This design was run with a modified .lib file in place of the original IHP SG13G2 PDK's. Gate delays, capacitances and power were changed (see the excerpt below), so these are not the results of the original IHP SG13G2. The PDK's .lef, .gds and wire RC files are unchanged.

### config.mk
export PLATFORM = ihp-sg13g2
export DESIGN_NAME = button_debouncer
export DESIGN_NICKNAME = d
export VERILOG_FILES = /design/src/rtl/board_pkg.sv /design/src/rtl/debounce_channel.sv /design/src/rtl/button_debouncer.sv
export SDC_FILE = /design/constraint.sdc
export NUM_CORES = 1
export LEC_CHECK = 0
export BUFFER_PORTS_ARGS = -buffer_cell sg13g2_buf_4
export CORE_MARGIN = 24
export CORE_UTILIZATION = 50
export DETAILED_ROUTE_END_ITERATION = 7
export LIB_FILES = /design/modified/sg13g2_stdcell_typ_1p20V_25C.lib
export PLACE_DENSITY = 0.84
export RECOVER_POWER = 25
export SETUP_SLACK_MARGIN = 0.5
export SLEW_MARGIN = 20
export SYNTH_ARGS = -nofsm -noshare
export SYNTH_HDL_FRONTEND = slang
export SYNTH_SLANG_ARGS = --single-unit
### constraint.sdc
create_clock -name clk -period 0.8 [get_ports clk]
set_input_delay 0.08 -clock clk [delete_from_list [all_inputs] [get_ports clk]]
set_output_delay 0.08 -clock clk [all_outputs]
set_load 0.01 [all_outputs]
### src/rtl/board_pkg.sv
// Shared board-level definitions used by the button debouncer.
// - CNT_W(n): width of an unsigned counter that can hold 0..n.
// - DEFAULT_N_BUTTONS / DEFAULT_STABLE_TICKS: default parameter values.
package board_pkg;

  localparam int DEFAULT_N_BUTTONS    = 4;
  localparam int DEFAULT_STABLE_TICKS = 4;

  function automatic int CNT_W(input int n);
    return $clog2(n + 1);
  endfunction

endpackage

### src/rtl/debounce_channel.sv
// One button channel: 2-flop synchroniser, qualification counter,
// debounced state bit and registered press/release event pulses.
// Ports:
//   clk         system clock (rising edge)
//   rst         synchronous active-high reset
//   tick        sample strobe (single-cycle pulse or held high)
//   btn_raw     asynchronous raw level, 1 = pressed
//   btn_state   debounced level
//   btn_press   one-cycle pulse coincident with a 0->1 state change
//   btn_release one-cycle pulse coincident with a 1->0 state change
module debounce_channel
  import board_pkg::*;
#(
  parameter int STABLE_TICKS = DEFAULT_STABLE_TICKS
) (
  input  logic clk,
  input  logic rst,
  input  logic tick,
  input  logic btn_raw,
  output logic btn_state,
  output logic btn_press,
  output logic btn_release
);

  if (STABLE_TICKS < 1) begin : g_bad_ticks
    $error("debounce_channel: STABLE_TICKS must be >= 1");
  end

  localparam int             W       = CNT_W(STABLE_TICKS);
  localparam logic [W-1:0]   CNT_MAX = W'(STABLE_TICKS - 1);
  localparam logic [W-1:0]   CNT_ONE = W'(1);

  logic         meta_q, meta_d;
  logic         sync_q, sync_d;
  logic         state_q, state_d;
  logic [W-1:0] cnt_q, cnt_d;
  logic         press_q, press_d;
  logic         release_q, release_d;

  always_comb begin
    meta_d    = btn_raw;
    sync_d    = meta_q;
    state_d   = state_q;
    cnt_d     = cnt_q;
    press_d   = 1'b0;
    release_d = 1'b0;
    if (sync_q == state_q) begin
      // Any return to the accepted level restarts qualification, and
      // beats a tick arriving in the same cycle.
      cnt_d = '0;
    end else if (tick) begin
      if (cnt_q == CNT_MAX) begin
        state_d   = sync_q;
        cnt_d     = '0;
        press_d   = sync_q;
        release_d = ~sync_q;
      end else begin
        cnt_d = cnt_q + CNT_ONE;
      end
    end
  end

  always_ff @(posedge clk) begin
    if (rst) begin
      meta_q    <= 1'b0;
      sync_q    <= 1'b0;
      state_q   <= 1'b0;
      cnt_q     <= '0;
      press_q   <= 1'b0;
      release_q <= 1'b0;
    end else begin
      meta_q    <= meta_d;
      sync_q    <= sync_d;
      state_q   <= state_d;
      cnt_q     <= cnt_d;
      press_q   <= press_d;
      release_q <= release_d;
    end
  end

  assign btn_state   = state_q;
  assign btn_press   = press_q;
  assign btn_release = release_q;

endmodule

### src/rtl/button_debouncer.sv
// Debounces N_BUTTONS raw push-button inputs using the divider's
// single-cycle output_pulse as the shared sample tick.
// Ports:
//   clk          system clock (rising edge)
//   rst          synchronous active-high reset
//   tick         sample strobe shared by all channels
//   btn_raw      asynchronous raw levels, 1 = pressed
//   btn_state    debounced levels
//   btn_press    one-cycle pulse per bit on a 0->1 state change
//   btn_release  one-cycle pulse per bit on a 1->0 state change
module button_debouncer
  import board_pkg::*;
#(
  parameter int N_BUTTONS    = DEFAULT_N_BUTTONS,
  parameter int STABLE_TICKS = DEFAULT_STABLE_TICKS
) (
  input  logic                 clk,
  input  logic                 rst,
  input  logic                 tick,
  input  logic [N_BUTTONS-1:0] btn_raw,
  output logic [N_BUTTONS-1:0] btn_state,
  output logic [N_BUTTONS-1:0] btn_press,
  output logic [N_BUTTONS-1:0] btn_release
);

  if (STABLE_TICKS < 1) begin : g_bad_ticks
    $error("button_debouncer: STABLE_TICKS must be >= 1");
  end

  for (genvar i = 0; i < N_BUTTONS; i++) begin : g_ch
    debounce_channel #(
      .STABLE_TICKS (STABLE_TICKS)
    ) u_ch (
      .clk         (clk),
      .rst         (rst),
      .tick        (tick),
      .btn_raw     (btn_raw[i]),
      .btn_state   (btn_state[i]),
      .btn_press   (btn_press[i]),
      .btn_release (btn_release[i])
    );
  end

endmodule
### ihp-sg13g2_excerpts/config.mk
# From ihp-sg13g2/config.mk (excerpt)
# A value set with ?= is a default, which the design's own settings replace.
export DONT_USE_CELLS += \
sg13g2_lgcp_1 \
sg13g2_sighold \
sg13g2_slgcp_1 \
sg13g2_dfrbp_2
export MIN_ROUTING_LAYER    ?= Metal2
export MAX_ROUTING_LAYER    ?= Metal5
### ihp-sg13g2_excerpts/tech.lef
# From ihp-sg13g2/lef/sg13g2_tech.lef (excerpt)
LAYER Metal2
  TYPE ROUTING ;
  DIRECTION VERTICAL ;
  PITCH 0.48 ;
  WIDTH 0.20 ;
END Metal2
LAYER Metal3
  TYPE ROUTING ;
  DIRECTION HORIZONTAL ;
  PITCH 0.42 ;
  WIDTH 0.20 ;
END Metal3
LAYER Metal4
  TYPE ROUTING ;
  DIRECTION VERTICAL ;
  PITCH 0.48 ;
  WIDTH 0.20 ;
END Metal4
LAYER Metal5
  TYPE ROUTING ;
  DIRECTION HORIZONTAL ;
  PITCH 0.42 ;
  WIDTH 0.20 ;
END Metal5
# From ihp-sg13g2/lef/sg13g2_stdcell.lef (excerpt)
SITE CoreSite
  CLASS CORE ;
  SIZE 0.48 BY 3.78 ;
END CoreSite
### ihp-sg13g2_excerpts/setRC.tcl
# From ihp-sg13g2/setRC.tcl (excerpt)
# Resistance in kohm and capacitance in pF, per um of wire. Final timing uses extracted values instead.
set_layer_rc -layer Metal2 -resistance 2.53519E-03 -capacitance 1.69121E-04
set_layer_rc -layer Metal3 -resistance 1.54329E-03 -capacitance 1.82832E-04
set_layer_rc -layer Metal4 -resistance 6.31424E-04 -capacitance 1.66454E-04
set_layer_rc -layer Metal5 -resistance 6.84051E-04 -capacitance 8.57431E-05
set_wire_rc -signal -resistance 2.07259E-03 -capacitance 1.73072E-04
set_wire_rc -clock -resistance 2.48603E-03 -capacitance 1.44812E-04
### ihp-sg13g2_excerpts/modified/cells.lib
/* Modified .lib (not the original IHP SG13G2 values) */
/* An excerpt, not the whole library; the values are the modified ones that the flow read. It holds,
   for a selection of cell families, the type with the most total area after synthesis of the first
   run. It also covers part of the worst setup path after synthesis of the first run. Some of that
   path's arcs have their delay table, with only the index points near the path's slews and loads.
   Of an arc's conditions, only those that set its delay on the path are kept. Further tables are
   examples, with their first few index points only. Everything else is left out. */
/* /design/modified/sg13g2_stdcell_typ_1p20V_25C.lib (modified) */
library (sg13g2_stdcell_typ_1p20V_25C) {
  delay_model : table_lookup;
  capacitive_load_unit (1,pf);
  leakage_power_unit : "1pW";
  time_unit : "1ns";
  voltage_unit : "1V";
  nom_voltage : 1.2;
  power_lut_template (POWER_7x7ds1) {
    variable_1 : input_transition_time;
    variable_2 : total_output_net_capacitance;
  }
  lu_table_template (TIMING_DELAY_7x7ds1) {
    variable_1 : input_net_transition;
    variable_2 : total_output_net_capacitance;
  }
  power_lut_template (passive_POWER_7x1ds1) {
    variable_1 : input_transition_time;
  }
  cell (sg13g2_a21o_1) {
    area : 12.7008;
    cell_leakage_power : 107.641;
    pin (X) {
      direction : "output";
      function : "((A1*A2)+B1)";
      max_capacitance : 0.3;
      timing () {
        related_pin : "A1";
        timing_sense : positive_unate;
        timing_type : combinational;
        cell_rise (TIMING_DELAY_7x7ds1) {
          index_1 ("0.0186, 0.0966, 0.174");
          index_2 ("0.001, 0.0234, 0.039");
          values ( \
            "0.0508843, 0.0954198, 0.123148", \
            "0.0734851, 0.118099, 0.145814", \
            "0.0895022, 0.134824, 0.16256" \
          );
        }
      }
    }
    pin (A1) {
      direction : "input";
      capacitance : 0.00296216;
    }
    pin (A2) {
      direction : "input";
      capacitance : 0.00306;
    }
    pin (B1) {
      direction : "input";
      capacitance : 0.00286848;
    }
  }
  cell (sg13g2_buf_1) {
    area : 7.2576;
    cell_leakage_power : 44.1268;
    pin (X) {
      direction : "output";
      function : "A";
      max_capacitance : 0.3;
      timing () {
        related_pin : "A";
        timing_sense : positive_unate;
        timing_type : combinational;
        cell_rise (TIMING_DELAY_7x7ds1) {
          index_1 ("0.0186, 0.0966");
          index_2 ("0.001, 0.0234, 0.039");
          values ( \
            "0.0372757, 0.0864863, 0.119168", \
            "0.0622307, 0.111921, 0.144656" \
          );
        }
      }
    }
    pin (A) {
      direction : "input";
      capacitance : 0.00217285;
    }
  }
  cell (sg13g2_dfrbpq_1) {
    area : 48.9888;
    cell_leakage_power : 306.31;
    pin (Q) {
      direction : "output";
      function : "IQ";
      max_capacitance : 0.3;
      timing () {
        related_pin : "CLK";
        timing_sense : non_unate;
        timing_type : rising_edge;
        cell_rise (TIMING_DELAY_7x7ds1) {
          index_1 ("0.0186, 0.0966");
          index_2 ("0.001, 0.0234");
          values ( \
            "0.10004, 0.141796", \
            "0.124085, 0.166209" \
          );
        }
      }
    }
    pin (CLK) {
      direction : "input";
      capacitance : 0.00221574;
      internal_power () {
        rise_power (passive_POWER_7x1ds1) {
          index_1 ("0.0186, 0.0966");
          values ( \
            "0.0086165, 0.00831519" \
          );
        }
      }
    }
    pin (D) {
      direction : "input";
      capacitance : 0.0011357;
    }
    pin (RESET_B) {
      direction : "input";
      capacitance : 0.00406933;
    }
    ff (IQ,IQN) {
      clear : "RESET_B'";
      clocked_on : "CLK";
      next_state : "D";
    }
  }
  cell (sg13g2_inv_1) {
    area : 5.4432;
    cell_leakage_power : 40.9521;
    pin (Y) {
      direction : "output";
      function : "!(A)";
      max_capacitance : 0.3;
      timing () {
        related_pin : "A";
        timing_sense : negative_unate;
        timing_type : combinational;
        cell_rise (TIMING_DELAY_7x7ds1) {
          index_1 ("0.0186, 0.0966, 0.174");
          index_2 ("0.001, 0.0234");
          values ( \
            "0.0189195, 0.0781051", \
            "0.0366467, 0.117189", \
            "0.0455026, 0.148148" \
          );
        }
      }
    }
    pin (A) {
      direction : "input";
      capacitance : 0.00275275;
    }
  }
  cell (sg13g2_mux2_1) {
    area : 18.144;
    cell_leakage_power : 98.5356;
    pin (X) {
      direction : "output";
      function : "(!S*A0)+(S*A1)";
      max_capacitance : 0.3;
      timing () {
        related_pin : "S";
        timing_sense : negative_unate;
        timing_type : combinational;
        when : "(A0 * !A1)";
        cell_fall (TIMING_DELAY_7x7ds1) {
          index_1 ("0.0186, 0.0966");
          index_2 ("0.001, 0.0234, 0.039");
          values ( \
            "0.166328, 0.245621, 0.288973", \
            "0.20639, 0.285596, 0.329095" \
          );
        }
      }
    }
    pin (A0) {
      direction : "input";
      capacitance : 0.00205761;
    }
    pin (A1) {
      direction : "input";
      capacitance : 0.00213461;
    }
    pin (S) {
      direction : "input";
      capacitance : 0.00373723;
    }
  }
  cell (sg13g2_nand2_1) {
    area : 7.2576;
    cell_leakage_power : 50.3723;
    pin (Y) {
      direction : "output";
      function : "!(A*B)";
      max_capacitance : 0.3;
    }
    pin (A) {
      direction : "input";
      capacitance : 0.00282821;
    }
    pin (B) {
      direction : "input";
      capacitance : 0.00291856;
    }
  }
  cell (sg13g2_nand3_1) {
    area : 9.072;
    pin (Y) {
      direction : "output";
      function : "!(A*B*C)";
      max_capacitance : 0.3;
      timing () {
        related_pin : "C";
        timing_sense : negative_unate;
        timing_type : combinational;
        cell_fall (TIMING_DELAY_7x7ds1) {
          index_1 ("0.0186, 0.0966");
          index_2 ("0.001, 0.0234");
          values ( \
            "0.0668668, 0.22524", \
            "0.0969847, 0.261803" \
          );
        }
      }
    }
    pin (A) {
      direction : "input";
      capacitance : 0.00282217;
    }
    pin (B) {
      direction : "input";
      capacitance : 0.0029493;
    }
    pin (C) {
      direction : "input";
      capacitance : 0.00291959;
    }
  }
  cell (sg13g2_nor2_1) {
    area : 7.2576;
    cell_leakage_power : 54.7295;
    pin (Y) {
      direction : "output";
      function : "!(A+B)";
      max_capacitance : 0.3;
      timing () {
        related_pin : "B";
        timing_sense : negative_unate;
        timing_type : combinational;
        cell_rise (TIMING_DELAY_7x7ds1) {
          index_1 ("0.0186, 0.0966, 0.174, 0.3294");
          index_2 ("0.001, 0.0234, 0.039");
          values ( \
            "0.0411147, 0.194745, 0.299253", \
            "0.0676492, 0.235698, 0.340322", \
            "0.0819821, 0.274281, 0.380398", \
            "0.101542, 0.342045, 0.459133" \
          );
        }
      }
      internal_power () {
        related_pin : "B";
        rise_power (POWER_7x7ds1) {
          index_1 ("0.0186, 0.0966");
          index_2 ("0.001, 0.0234");
          values ( \
            "0.00272673, 0.00323673", \
            "0.0026249, 0.00292754" \
          );
        }
      }
    }
    pin (A) {
      direction : "input";
      capacitance : 0.00310149;
    }
    pin (B) {
      direction : "input";
      capacitance : 0.00297744;
    }
  }
  cell (sg13g2_o21ai_1) {
    area : 9.072;
    cell_leakage_power : 59.5208;
    pin (Y) {
      direction : "output";
      function : "!((A1+A2)*B1)";
      max_capacitance : 0.3;
      timing () {
        related_pin : "A1";
        timing_sense : negative_unate;
        timing_type : combinational;
        cell_rise (TIMING_DELAY_7x7ds1) {
          index_1 ("0.0186, 0.0966, 0.174");
          index_2 ("0.001, 0.0234, 0.039");
          values ( \
            "0.0507995, 0.169957, 0.251548", \
            "0.0724647, 0.194584, 0.276391", \
            "0.0865518, 0.215661, 0.297767" \
          );
        }
      }
    }
    pin (A1) {
      direction : "input";
      capacitance : 0.00262981;
    }
    pin (A2) {
      direction : "input";
      capacitance : 0.00260567;
    }
    pin (B1) {
      direction : "input";
      capacitance : 0.00250351;
    }
  }
  cell (sg13g2_or3_1) {
    area : 12.7008;
    cell_leakage_power : 81.6884;
    pin (X) {
      direction : "output";
      function : "(A+B+C)";
      max_capacitance : 0.3;
      timing () {
        related_pin : "A";
        timing_sense : positive_unate;
        timing_type : combinational;
        cell_rise (TIMING_DELAY_7x7ds1) {
          index_1 ("0.0186, 0.0966, 0.174");
          index_2 ("0.001, 0.0234");
          values ( \
            "0.0742399, 0.152027", \
            "0.121258, 0.199499", \
            "0.153225, 0.232721" \
          );
        }
      }
    }
    pin (A) {
      direction : "input";
      capacitance : 0.00204944;
    }
    pin (B) {
      direction : "input";
      capacitance : 0.00199683;
    }
    pin (C) {
      direction : "input";
      capacitance : 0.00189843;
    }
  }
  cell (sg13g2_tiehi) {
    area : 7.2576;
    cell_leakage_power : 29.033;
    pin (L_HI) {
      direction : "output";
      function : "1";
    }
  }
  cell (sg13g2_xor2_1) {
    area : 14.5152;
    cell_leakage_power : 70.2305;
    pin (X) {
      direction : "output";
      function : "(A^B)";
      max_capacitance : 0.3;
      timing () {
        related_pin : "A";
        timing_sense : non_unate;
        timing_type : combinational;
        cell_rise (TIMING_DELAY_7x7ds1) {
          index_1 ("0.0186, 0.0966, 0.174");
          index_2 ("0.001, 0.0234");
          values ( \
            "0.0463937, 0.150627", \
            "0.0689983, 0.176776", \
            "0.0828315, 0.198788" \
          );
        }
      }
      internal_power () {
        related_pin : "B";
        rise_power (POWER_7x7ds1) {
          index_1 ("0.0186, 0.0966");
          index_2 ("0.001, 0.0234");
          values ( \
            "0.0104644, 0.00984779", \
            "0.00943816, 0.00935641" \
          );
        }
      }
    }
    pin (A) {
      direction : "input";
      capacitance : 0.0064347;
    }
    pin (B) {
      direction : "input";
      capacitance : 0.00575188;
    }
  }
}
# results with the modified .lib
-- Word level (Yosys, flattened, before mapping)
Cells that the tools add are included.
- output and inout port bits: 12
- logic and storage cells: 65
- flip-flop bits (word level): 32
- multiplexer cells: 4
- reduce and logical (&&, ||, !) cells: 12
- equality and inequality tests: 8
- bitwise gates (word level): 13
- add/subtract/negate cells: 4
- operators by type and width (kind ; count):
    4-bit OR reduction ; 4
    1-bit inverter ; 13
    3-bit by 1-bit adder with 3-bit output (second input constant) ; 4
    3-bit by 2-bit equality test with 1-bit output (second input constant) ; 4
    3-bit two-way mux ; 4
    3-bit AND reduction ; 4
    2-bit OR reduction ; 4
    1-bit equality test ; 4

-- Logic depth before layout (Yosys ltp)
Gate-level depths: netlist of the first run.
- word-level depth: 3
- mapped depth: 4
- gate-level depth less buffers: 3

-- Modules after synthesis
A second synthesis of the first run with hierarchy kept.
- cells, all modules: 112
- area total of the unflattened synthesis: 2322.4 µm²
- modules (own cells, without submodules) (module ; instances ; cells each ; seq. area each (µm²) ; area each (µm²)):
    debounce_channel ; 4 ; 28 ; 391.9 ; 580.6

-- Worst setup path before layout of the first run
No wires, ideal clock.
- path type: reg2reg
- start: reg g_ch[3].u_ch.cnt_q[0]
- end: reg g_ch[3].u_ch.state_q
- cell stages (with the launch flop): 4
- arrival: 0.559 ns
- slack: 0.162 ns
- cells stage by stage: dfrbpq_1 -> nand3_1 -> nor2_1 -> mux2_1
- longest elaborated chain between the ends: 2
- RTL lines (what ; line ; text):
    from (decl) ; debounce_channel.sv:36 ; logic [W-1:0] cnt_q, cnt_d;
    from (signal assigned) ; debounce_channel.sv:75 ; cnt_q <= cnt_d;
    3-bit by 2-bit equality test with 1-bit output ; debounce_channel.sv:52 ; if (cnt_q == CNT_MAX) begin
    3-bit AND reduction (no line) ; - ;
    to (signal assigned) ; debounce_channel.sv:74 ; state_q <= state_d;
    to (decl) ; debounce_channel.sv:35 ; logic state_q, state_d;
Every way passes these cells.
A chain may end at the register's enable or synchronous reset.

-- Final worst setup path of the first run
- start: reg g_ch[0].u_ch.state_q
- end: reg g_ch[0].u_ch.release_q
- longest elaborated chain between the ends: 2
- RTL lines (what ; line ; text):
    from (decl) ; debounce_channel.sv:35 ;
    from (signal assigned) ; debounce_channel.sv:74 ;
    1-bit equality test ; debounce_channel.sv:47 ; if (sync_q == state_q) begin
    4-bit OR reduction (no line) ; - ;
    to (signal assigned) ; debounce_channel.sv:77 ; release_q <= release_d;
    to (decl) ; debounce_channel.sv:38 ; logic release_q, release_d;
Every way passes these cells.

-- The excerpt's cells in the synthesized netlist of the first run
- instances and area (library cell ; count ; area (µm²)):
    dfrbpq_1 ; 32 ; 1567.6
    nor2_1 ; 16 ; 116.1
    xor2_1 ; 8 ; 116.1
    buf_1 ; 13 ; 94.3
    nand2_1 ; 8 ; 58.1
    mux2_1 ; 2 ; 36.3
    nand3_1 ; 4 ; 36.3
    inv_1 ; 4 ; 21.8
    a21o_1 ; 1 ; 12.7
    or3_1 ; 1 ; 12.7
    o21ai_1 ; 1 ; 9.1
    tiehi ; 1 ; 7.3
    other types (10) ; 32 ; 366.5
    total ; 123 ; 2454.9

-- Slew, load and delay along the worst setup path after synthesis of the first run
No wires, ideal clock.
- path type: reg2reg
- launch clock arrival: 0.0000 ns
- arcs (library cell ; pins ; transitions ; input slew (ns) ; load (pF) ; cell delay (ns)):
    dfrbpq_1 ; CLK -> Q ; rise -> rise ; 0.0000 ; 0.0118 ; 0.1144
    nand3_1 ; C -> Y ; rise -> fall ; 0.0375 ; 0.0113 ; 0.1477
    nor2_1 ; B -> Y ; fall -> rise ; 0.1366 ; 0.0038 ; 0.0974
    mux2_1 ; S -> X ; rise -> fall ; 0.0822 ; 0.0011 ; 0.1995
- arrival: 0.5590 ns
- required time: 0.7209 ns
- slack: 0.1620 ns

# results with the modified .lib
==> parameters.txt, run 1 <==
Parameter                              Value

Run status
  Result of the run    complete, no violations

Place
  Post-detailed-placement half-perimeter wirelength    2.626 mm
  RePlAce Congestion    ~0.49
  Setup slack at placement    ~0.095 ns
  IO buf count    18

Worst setup path
  Critical path origin    g_ch[0].u_ch.btn_state
  Endpoint kind of the worst setup timing path    flip-flop
  Origin of the critical flop-to-flop path    g_ch[0].u_ch.btn_state
  CP Cell Sequence    xor2_1 > nand2b_1 > buf_2 > buf_1 > nor4_2
  Critical path type    reg -> reg
  Required time worst endpoint    around 0.87 ns
  Number of cells on the worst reg-to-reg path    5
  WP data arrival    between 0.8 and 0.9 ns
  Startpoint type of the worst setup path    flip-flop
  Largest incremental delay on the critical path    about 0.17 ns
  Critical-path maximum fanout    2
  Cell at the slowest stage of the critical path    sg13g2_nand2b_1

Timing
  Hold Fails Final Rpt    0
  Setup TNS    0 ns
  Top achievable clock speed    1.323 GHz
  Ratio of final minimum period to clock period    0.9451
  Slew at the pin closest to its max-slew limit    ~0.16 ns
  Setup repair after global routing missed its margin    yes
  Post-layout worst setup margin    around 0.044 ns
  Crit path time final    approximately 0.76 ns
  Number of max-fanout violations in the final report    0
  Rel. slew slack    0.9345
  Clk_skew    a little under 0.006 ns
  Setup violators final    0
  Max-slew violation total from the final report    0

Logic synthesis
  Ranking of synthesized cells by area    sg13g2_dfrbpq_1, sg13g2_nor2_1, sg13g2_xor2_1
  Portion of the post-synthesis area used by sequential elements    0.6386
  Gate Count Post-Synth    approximately 120
  Flops & latches, synth    32
  Share of Yosys cell area claimed by the top area cell type    0.6386
  Cell taking the most area after synthesis    sg13g2_dfrbpq_1
  Mean post-synth cell area    19.96 µm²
  Distinct cells, synth    22
  Mapped Area    2455 µm²
  Yosys Warn Count    1

Clock tree
  Number of buffers inserted during clock tree synthesis    9
  H-tree depth    3
  Clock insertion delay at the later pin of the skew report    ~0.15 ns
  Hold buffer count at CTS    0
  Cell at the root of the clock tree    sg13g2_buf_4
  Clock tree from TritonCTS    built
  Worst-path clk slew    ~0.030 ns
  Clock Path Buffers    2
  Num Clock Sinks    32

Flow run
  Max_cap viols    0

Route
  Final routed wirelength across all metal layers    approximately 6.5 mm
  Via count    1219
  Vias per Instance    5.592
  First DRT Iteration DRCs    between 100 and 150
  Detailed-router iteration count before antenna repair    4
  Routed Antenna Nets    0
  Wire length per cell after detailed routing    29.86 µm
  Post-route DRC violation count    0

Layout
  Fraction of layout cells with a size suffix above 1    0.4128
  Syn-to-layout area delta    52.62%
  Final net count    225
  Number of antenna cells inserted    0
  # fillers    around 120

Pwr
  Leakage power of the design    between 40 and 50 nW
  Power per cell area    711.0 nW/µm²
  Maximum vdd drop    between 4 and 5 mV

Die
  Tap cells    0
  DIE WIDTH    approximately 120 µm
  Site row count    17
  Initial Util    0.5489
  Count of boundary I/O pins    19
  Total Die Area    ~14000 µm²
  Die height    118.1 µm
  Standard cell core area    around 4500 µm²

Global routing
  Maximum number of pins on one net before global-route repair    9
  Global router's overall resource usage    0.04977
  Initial antenna violation count    0
  First-pass GRT wire length    approximately 7.5 mm
  Global-route congestion overflow total    0
  Number of global-route vias before repair    1099

Min path
  Beginning of the worst hold path    btn_raw[1]
  Hold crit path type    in -> reg
  Instance count along the most critical hold path    2
==> metrics by stage <==
stage                     instances  power [W]  utilization  hold slack [ns]  instance area [µm²]
after global routing            218   0.002749       0.8377          0.05360                 3747
after detailed placement        165   0.001817       0.6385           0.1808                 2856
after global placement          165   0.001813       0.6385           0.1771                 2856
after CTS                       202   0.002600       0.7972          0.05580                 3565
final                           218   0.002664       0.8377          0.06109                 3747
after floorplan                 154   0.001814            -           0.1628                 2760
==> power breakdown <==
part | internal (W) | switching, W
clock | 0.000436 | 0.000371
combinational | 0.0000608 | 0.0000758
sequential | 0.00171 | 0.00000678
==> registers in the layout, indices dropped and copies added (netlist names) <==
signal                 cells
g_ch.u_ch.cnt_q           12
g_ch.u_ch.btn_press        4
g_ch.u_ch.btn_release      4
g_ch.u_ch.btn_state        4
g_ch.u_ch.meta_q           4
g_ch.u_ch.sync_q           4
==> final cells by class <==
class | instances | area [µm²] | area share
flip-flops and latches | 32 | 1602 | 0.4276
clock buffers | 11 | 145.2 | 0.03874
multi-input cells | 71 | 838.3 | 0.2237
inverters | 4 | 21.77 | 0.005811
tie cells | 32 | 232.2 | 0.06199
repair buffers | 68 | 907.2 | 0.2421
==> layer usage <==
layer | track usage | vias to the layer above | share of wire | wire length, µm
Metal5 | 0 | - | 0 | 0
Metal4 | 0.004700 | 0 | 0.10 | 652
Metal3 | 0.06297 | 74 | 0.37 | 2404
Metal2 | 0.1417 | 581 | 0.53 | 3453
Metal1 | - | 564 | - | -
==> cell usage in the layout (no fill, tap or decap) <==
cell type / synthesis / routed
sg13g2_inv_1: 4 / 4
sg13g2_nor2_2: 1 / 14
sg13g2_nor2b_1: 11 / 11
sg13g2_xor2_1: 8 / 8
sg13g2_a21oi_1: 1 / 1
sg13g2_buf_16: 1 / 1
sg13g2_o21ai_1: 1 / 1
sg13g2_tiehi: 1 / 32
sg13g2_xnor2_1: 4 / 4
sg13g2_nor2_1: 16 / 3
sg13g2_buf_4: 1 / 15
sg13g2_nand2_1: 8 / 6
sg13g2_nand3_1: 4 / 4
sg13g2_nand2b_1: 4 / 4
sg13g2_or2_1: 1 / 1
sg13g2_a21o_1: 1 / 1
sg13g2_nand2_2: 0 / 2
sg13g2_or3_1: 1 / 1
sg13g2_buf_8: 0 / 19
sg13g2_dfrbpq_2: 0 / 19
sg13g2_nor3_2: 0 / 2
sg13g2_dfrbpq_1: 32 / 13
sg13g2_mux2_1: 2 / 2
sg13g2_nor4_2: 0 / 6
sg13g2_buf_2: 0 / 12
sg13g2_buf_1: 13 / 32
==> cell usage after synthesis (all sizes together) <==
| master | number |
|---|---|
| nand2b | 4 |
| dfrbpq | 32 |
| o21ai | 1 |
| nor2 | 17 |
| mux2 | 2 |
| inv | 4 |
| nand3 | 4 |
| buf | 15 |
| xor2 | 8 |
| a21o | 1 |
| tiehi | 1 |
| xnor2 | 4 |
| nor2b | 11 |
| or3 | 1 |
| or2 | 1 |
| nand2 | 8 |
| nor3 | 2 |
| a21oi | 1 |
| nor4 | 6 |
==> critical path: cells and delay by family, from the launching register on <==
family | cells | cell delay [ns]
simple gates | 2 | 0.26
buf+inv | 2 | 0.18
flops | 1 | 0.13
xor+xnor | 1 | 0.11
==> kinds of logic (layout without fill, tap and decap cells) <==
family | Yosys count | count (layout) | synth area share
other | 1 | 32 | 0.002956
AOI/OAI and AO/OA | 3 | 3 | 0.01256
DFF | 32 | 32 | 0.6386
xor gates and xnor gates | 12 | 12 | 0.07095
buffers and inverters | 19 | 83 | 0.07169
muxes | 2 | 2 | 0.01478
and+or+nand+nor | 54 | 54 | 0.1885
==> path summary, 6_finish.rpt <==
| check | to | slack (ns) |
|---|---|---|
| worst max-delay path | g_ch[0].u_ch.btn_release | 0.04 |
| worst min-delay path | g_ch[1].u_ch.meta_q | 0.06 |
| worst max register to register | g_ch[0].u_ch.btn_release | 0.04 |
| worst min register to register | g_ch[0].u_ch.sync_q | 0.19 |
==> what timing repair did <==
| action | CTS | global route |
|---|---|---|
| setup endpoints to repair | 36 | 36 |
| pin swaps | 14 | 15 |
| resized for setup | 61 | 19 |
| setup buffers | 26 | 16 |
(Power assumes the default switching activity.)
==> run 2: changes to the inputs <==
Settings changed: SETUP_SLACK_MARGIN 0.5 to 0.1.
# results with the modified .lib
==> parameters.txt, run 2 (synthesis results as in run 1) <==
Parameter                              Value

Layout
  Commonest cells after routing, fill and taps aside    sg13g2_dfrbpq_1, sg13g2_tiehi, sg13g2_buf_4
  # fillers    222 (+82%)
  Syn-to-layout area delta    21.36%
  Fraction of layout cells with a size suffix above 1    0.1534 (-0.2594)
  Non-filler cells in the finished layout    176 (-19%)
  Final standard cell utilization of the core    0.6661 (-0.1716)
  Register name with the most flops    g_ch.u_ch.cnt_q
  Sequential cell area    1568 µm² (-2.2%)
  Number of antenna cells inserted    0 (unchanged)
  Flip-flop count of the largest register, all copies and words added    12 (unchanged)
  Footprint of the multi-input gates    722.1 µm² (-14%)
  Final net count    185 (-18%)

Worst setup path
  WP data arrival    0.70 ns (-0.12 ns)
  Worst reg2reg endpoint    g_ch[1].u_ch.btn_press
  Required time worst endpoint    0.86 ns (about the same)
  Critical path type    reg -> reg
  R2R setup slack    0.16 ns (+0.11 ns)
  Endpoint kind of the worst setup timing path    flip-flop
  Critical-path maximum fanout    3 (+1)
  Origin of the critical flop-to-flop path    g_ch[1].u_ch.cnt_q[0]
  Startpoint type of the worst setup path    flip-flop
  Number of cells on the worst reg-to-reg path    3 (-2)

Clock tree
  Number of buffers inserted during clock tree synthesis    9 (unchanged)
  Clock tree from TritonCTS    built
  Clock Path Buffers    2 (unchanged)
  Clock insertion delay at the later pin of the skew report    0.15 ns (about the same)
  H-tree depth    3 (unchanged)
  Worst-path clk slew    0.02 ns (about the same)
  Cell at the root of the clock tree    sg13g2_buf_4
  Num Clock Sinks    32 (unchanged)

Die
  Total Die Area    13940 µm² (unchanged)
  Die height    118.1 µm (unchanged)
  Initial Util    0.5489 (unchanged)
  Count of boundary I/O pins    19 (unchanged)
  Standard cell core area    4473 µm² (unchanged)
  DIE WIDTH    118.1 µm (unchanged)
  Tap cells    0 (unchanged)
  Site row count    17 (unchanged)

Flow run
  Max_cap viols    0 (unchanged)

Route
  Routed Antenna Nets    0 (unchanged)
  First DRT Iteration DRCs    75 (-46%)
  Post-route DRC violation count    0 (unchanged)
  Via count    836 (-31%)
  Wire length per cell after detailed routing    17.96 µm (-40%)
  Detailed-router iteration count before antenna repair    4 (unchanged)
  Vias per Instance    4.750 (-15%)
  Final routed wirelength across all metal layers    3.161 mm (-51%)

Timing
  Setup TNS    0 ns (unchanged)
  Ratio of final minimum period to clock period    0.8020 (-0.1431)
  Setup violators final    0 (unchanged)
  Clk_skew    0.001167 ns (-0.004681 ns)
  Crit path time final    0.6416 ns (-0.1145 ns)
  Slew at the pin closest to its max-slew limit    0.1655 ns (+0.001248 ns)
  Setup repair after global routing missed its margin    yes
  Hold Fails Final Rpt    0 (unchanged)
  Rel. slew slack    0.9340 (about the same)
  Top achievable clock speed    1.559 GHz (+18%)
  Number of max-fanout violations in the final report    0 (unchanged)
  Max-slew violation total from the final report    0 (unchanged)

Pwr
  Leakage power of the design    55.17 nW (+29%)
  Sw Pwr    0.0003481 W (-23%)
  Portion of total power attributed to combinational logic    0.034 (-0.017)
  Flop pwr share    0.685 (+0.039)
  Power per cell area    841.4 nW/µm² (+18%)
  Maximum vdd drop    3.008 mV (-25%)
  Switching share of power    0.1389 (-0.03135)
  Clock network fraction of total power    0.280 (-0.023)
  Internal power    0.002159 W (-2.3%)

Min path
  Hold crit path type    in -> reg
  Instance count along the most critical hold path    2 (unchanged)
  End of the worst hold path    g_ch[0].u_ch.meta_q
  Beginning of the worst hold path    btn_raw[0]

Place
  RePlAce Congestion    0.4897 (-0.97%)
  Number of instances in the placed design    166 (+0.61%)
  IO buf count    18 (unchanged)
  Post-detailed-placement half-perimeter wirelength    2.453 mm (-6.6%)

Global routing
  Number of global-route vias before repair    926 (-16%)
  First-pass GRT wire length    5.313 mm (-29%)
  Global router's overall resource usage    0.03654 (-0.01323)
  Maximum number of pins on one net before global-route repair    9 (unchanged)
  Global-route congestion overflow total    0 (unchanged)
  Initial antenna violation count    0 (unchanged)

Run status
  Result of the run    complete, no violations
==> run 2: worst max path at each step <==
| stage | start | end | slack [ns] |
|---|---|---|---|
| after global routing | g_ch[0].u_ch.btn_state | g_ch[0].u_ch.btn_press | 0.09 |
| after CTS | g_ch[3].u_ch.btn_state | g_ch[3].u_ch.btn_press | 0.10 |
| after detailed placement | g_ch[3].u_ch.btn_state | g_ch[3].u_ch.btn_press | 0.12 |
| after floorplan | g_ch[3].u_ch.cnt_q[0] | g_ch[3].u_ch.btn_state | 0.16 |
| after global placement | g_ch[0].u_ch.btn_state | g_ch[0].u_ch.btn_release | 0.17 |
| final | g_ch[1].u_ch.cnt_q[0] | g_ch[1].u_ch.btn_press | 0.16 |
==> run 2: area by class of cell <==
class / count / share of cell area
sequential: 32 / 0.5262
multi-input combinational: 71 / 0.2424
timing repair buffer: 28 / 0.1023
tie: 32 / 0.07795
clock buffer: 9 / 0.04385
inverter: 4 / 0.007308
==> run 2: layer usage <==
metal   wire length [µm]  global-route usage  share of wire  up-vias
Metal5                 0                   0              0        -
Metal4                92            0.001678          0.029        0
Metal3              1404             0.05628           0.44       20
Metal1                 -                   -              -      481
Metal2              1664             0.09265           0.53      335
==> run 2: metrics by stage <==
step | setup slack, ns | total power, W | instance area (µm²) | hold slack [ns]
2_1_floorplan | 0.1620 | 0.001794 | 2680 | 0.1643
3_3_place_gp | 0.1698 | 0.001811 | 2852 | 0.1872
3_5_place_dp | 0.1154 | 0.001813 | 2852 | 0.1905
4_1_cts | 0.1028 | 0.002534 | 2983 | 0.05527
5_1_grt | 0.08556 | 0.002623 | 2979 | 0.04492
6_report | 0.1584 | 0.002507 | 2979 | 0.06122
==> run 2: timing repair <==
| item | in CTS | in global routing |
|---|---|---|
| setup buffers | 0 | 1 |
| setup endpoints to repair | 0 | 6 |
| gates resized for setup | 0 | 3 |
| hold buffers | 0 | 0 |
| endpoints found under the hold margin | 0 | 0 |
==> run 2: critical path, cell delays in order (launching register included) <==
cell	delay (ns)
sg13g2_dfrbpq_1	0.13
sg13g2_nand3_1	0.14
sg13g2_or2_1	0.19
sg13g2_nor3_1	0.09
==> run 2: power by group through the flow <==
stage / sequential [W] / clock (W) / combinational, W
3_5_place_dp: 0.00173 / 0 / 0.0000838
6_report: 0.00172 / 0.000703 / 0.0000865
5_1_grt: 0.00172 / 0.000806 / 0.0000994
4_1_cts: 0.00172 / 0.000733 / 0.0000844
3_3_place_gp: 0.00173 / 0 / 0.0000820
2_1_floorplan: 0.00173 / 0 / 0.0000670
==> run 3: changes to the inputs <==
Settings changed: CORE_UTILIZATION 50 to 55, PLACE_DENSITY 0.84 to 0.87.
# results with the modified .lib
==> parameters.txt, run 3 (synthesis results as in run 1) <==
Parameter                              Value

Worst setup path
  Number of cells on the worst reg-to-reg path    3 (unchanged)
  Cell family with the largest share of critical-path delay    simple AND/OR/NAND/NOR gates
  Startpoint type of the worst setup path    flip-flop
  Critical path origin    g_ch[0].u_ch.btn_state
  WP data arrival    0.71 ns (about the same)
  CP Cell Sequence    xor2_1 > nand2b_1 > nor4_1
  Endpoint kind of the worst setup timing path    flip-flop
  Origin of the critical flop-to-flop path    g_ch[0].u_ch.btn_state
  Required time worst endpoint    0.85 ns (about the same)
  Crit path to    g_ch[0].u_ch.btn_press
  Worst reg2reg endpoint    g_ch[0].u_ch.btn_press
  R2R setup slack    0.15 ns (about the same)
  Critical-path maximum fanout    5 (+2)
  WP depth    3 (unchanged)
  Cell at the slowest stage of the critical path    sg13g2_nand2b_1
  Largest incremental delay on the critical path    0.17 ns (-0.02 ns)
  Critical path type    reg -> reg
  Buffer and inverter count on the worst path    0 (unchanged)

Place
  RePlAce Congestion    0.4611 (-5.8%)
  Post-detailed-placement half-perimeter wirelength    2.662 mm (+8.5%)
  IO buf count    18 (unchanged)

Timing
  Final-layout worst hold slack    0.05766 ns (-0.003559 ns)
  Clk_skew    0.003324 ns (+0.002158 ns)
  Slew at the pin closest to its max-slew limit    0.1642 ns (-0.001334 ns)
  Max-slew violation total from the final report    0 (unchanged)
  Crit path time final    0.6510 ns (+0.009373 ns)
  Hold Fails Final Rpt    0 (unchanged)
  Ratio of final minimum period to clock period    0.8137 (+0.01172)
  Top achievable clock speed    1.536 GHz (-1.4%)
  Setup repair after global routing missed its margin    no
  Setup violators final    0 (unchanged)
  Rel. slew slack    0.9345 (about the same)
  Setup TNS    0 ns (unchanged)
  Number of max-fanout violations in the final report    0 (unchanged)

Layout
  Final standard cell utilization of the core    0.6813 (+0.01521)
  Register name with the most flops    g_ch.u_ch.cnt_q
  Final net count    185 (unchanged)
  Number of antenna cells inserted    0 (unchanged)
  Syn-to-layout area delta    18.99%
  Commonest cells after routing, fill and taps aside    sg13g2_dfrbpq_1, sg13g2_tiehi, sg13g2_nor2_1
  # fillers    198 (-11%)
  Fraction of layout cells with a size suffix above 1    0.1477 (-0.005682)
  Flip-flop count of the largest register, all copies and words added    12 (unchanged)

Die
  Total Die Area    13180 µm² (-5.4%)
  Tap cells    0 (unchanged)
  Die height    114.8 µm (-2.8%)
  DIE WIDTH    114.8 µm (-2.8%)
  Standard cell core area    4287 µm² (-4.1%)
  Site row count    17 (unchanged)
  Initial Util    0.5726 (+0.02369)
  Count of boundary I/O pins    19 (unchanged)

Clock tree
  Clock insertion delay at the later pin of the skew report    0.15 ns (about the same)
  H-tree depth    3 (unchanged)
  Worst-path clk slew    0.03 ns (about the same)
  Number of buffers inserted during clock tree synthesis    9 (unchanged)
  Clock tree from TritonCTS    built
  Num Clock Sinks    32 (unchanged)
  Cell at the root of the clock tree    sg13g2_buf_2
  Clock Path Buffers    2 (unchanged)

Global routing
  Number of global-route vias before repair    887 (-4.2%)
  Global-route congestion overflow total    0 (unchanged)
  First-pass GRT wire length    5.320 mm (+0.13%)
  Initial antenna violation count    0 (unchanged)
  Maximum number of pins on one net before global-route repair    9 (unchanged)
  Global router's overall resource usage    0.03878 (+0.002242)

Route
  Post-route DRC violation count    0 (unchanged)
  First DRT Iteration DRCs    70 (-6.7%)
  Wire length per cell after detailed routing    19.48 µm (+8.4%)
  Vias per Instance    4.938 (+3.9%)
  Routed Antenna Nets    0 (unchanged)
  Final routed wirelength across all metal layers    3.428 mm (+8.4%)
  Detailed-router iteration count before antenna repair    4 (unchanged)
  Via count    869 (+3.9%)

Run status
  Result of the run    complete, no violations

Pwr
  Internal power    0.001966 W (-8.9%)
  Design Power    0.002311 W (-7.8%)
  Portion of total power attributed to combinational logic    0.037 (+0.003)
  Flop pwr share    0.741 (+0.056)
  Power per cell area    791.3 nW/µm² (-6.0%)
  Sw Pwr    0.0003456 W (-0.71%)
  Clock network fraction of total power    0.222 (-0.058)
  Switching share of power    0.1495 (+0.01067)
  Maximum vdd drop    7.409 mV (+150%)
  Leakage power of the design    51.98 nW (-5.8%)

Min path
  Hold crit path type    in -> reg

Flow run
  Max_cap viols    0 (unchanged)
[run 3: cell types whose count changed in the layout (fill, tap and decap cells not counted)]
cell	previous run	this run
sg13g2_buf_2	0	9
sg13g2_buf_4	23	14
sg13g2_nand2b_1	2	3
sg13g2_nand2b_2	2	1
sg13g2_nor2_1	16	15
sg13g2_nor2_2	1	2
sg13g2_nor3_1	1	2
sg13g2_nor3_2	1	0
[run 3: metal layers]
metal	GRT usage	vias up	routed length, µm
Metal5	0	-	0
Metal4	0	0	70
Metal3	0.05404	12	1364
Metal2	0.1080	371	1993
Metal1	-	486	-
[run 3: area by class of cell]
cell class,instances,area [µm²],area share
timing repair buffer,28,304.8,0.1043
tie,32,232.2,0.07950
sequential,32,1568,0.5366
multi-input combinational,71,713.1,0.2441
clock buffer,9,81.65,0.02795
inverter,4,21.77,0.007453
[run 3: per-stage QoR]
| stage | std cells | instance area [µm²] | setup slack, ns |
|---|---|---|---|
| 2_1_floorplan | 154 | 2680 | 0.1620 |
| 3_3_place_gp | 165 | 2847 | 0.1732 |
| 3_5_place_dp | 165 | 2847 | 0.09360 |
| 4_1_cts | 174 | 2928 | 0.1030 |
| 5_1_grt | 176 | 2921 | 0.1095 |
| 6_report | 176 | 2921 | 0.1490 |
[run 3: worst min path at each step]
stage	startpoint	end	cells past startpoint
after floorplan	btn_raw[0]	g_ch[0].u_ch.meta_q	1
after global placement	g_ch[2].u_ch.cnt_q[2]	g_ch[2].u_ch.btn_release	1
after detailed placement	g_ch[3].u_ch.meta_q	g_ch[3].u_ch.sync_q	1
after CTS	btn_raw[0]	g_ch[0].u_ch.meta_q	2
after global routing	btn_raw[3]	g_ch[3].u_ch.meta_q	2
final	btn_raw[0]	g_ch[0].u_ch.meta_q	2
[run 3: power groups by stage]
stage	clock (W)	combinational, W	sequential [W]
after floorplan	0	0.0000670	0.00173
after global placement	0	0.0000808	0.00173
after detailed placement	0	0.0000853	0.00173
after CTS	0.000529	0.0000860	0.00171
after global routing	0.000593	0.0000978	0.00171
final	0.000512	0.0000862	0.00171
[run 3: timing repair]
action                     CTS  global route
setup buffers                0             2
hold buffers                 0             0
resized for setup            0             2
setup endpoints to repair    0             5
[run 3: worst register-to-register path, stage delays in order, from the launching register on]
cell and delay, ns:
sg13g2_dfrbpq_1 0.13, sg13g2_xor2_1 0.08, sg13g2_nand2b_1 0.17, sg13g2_nor4_1 0.17
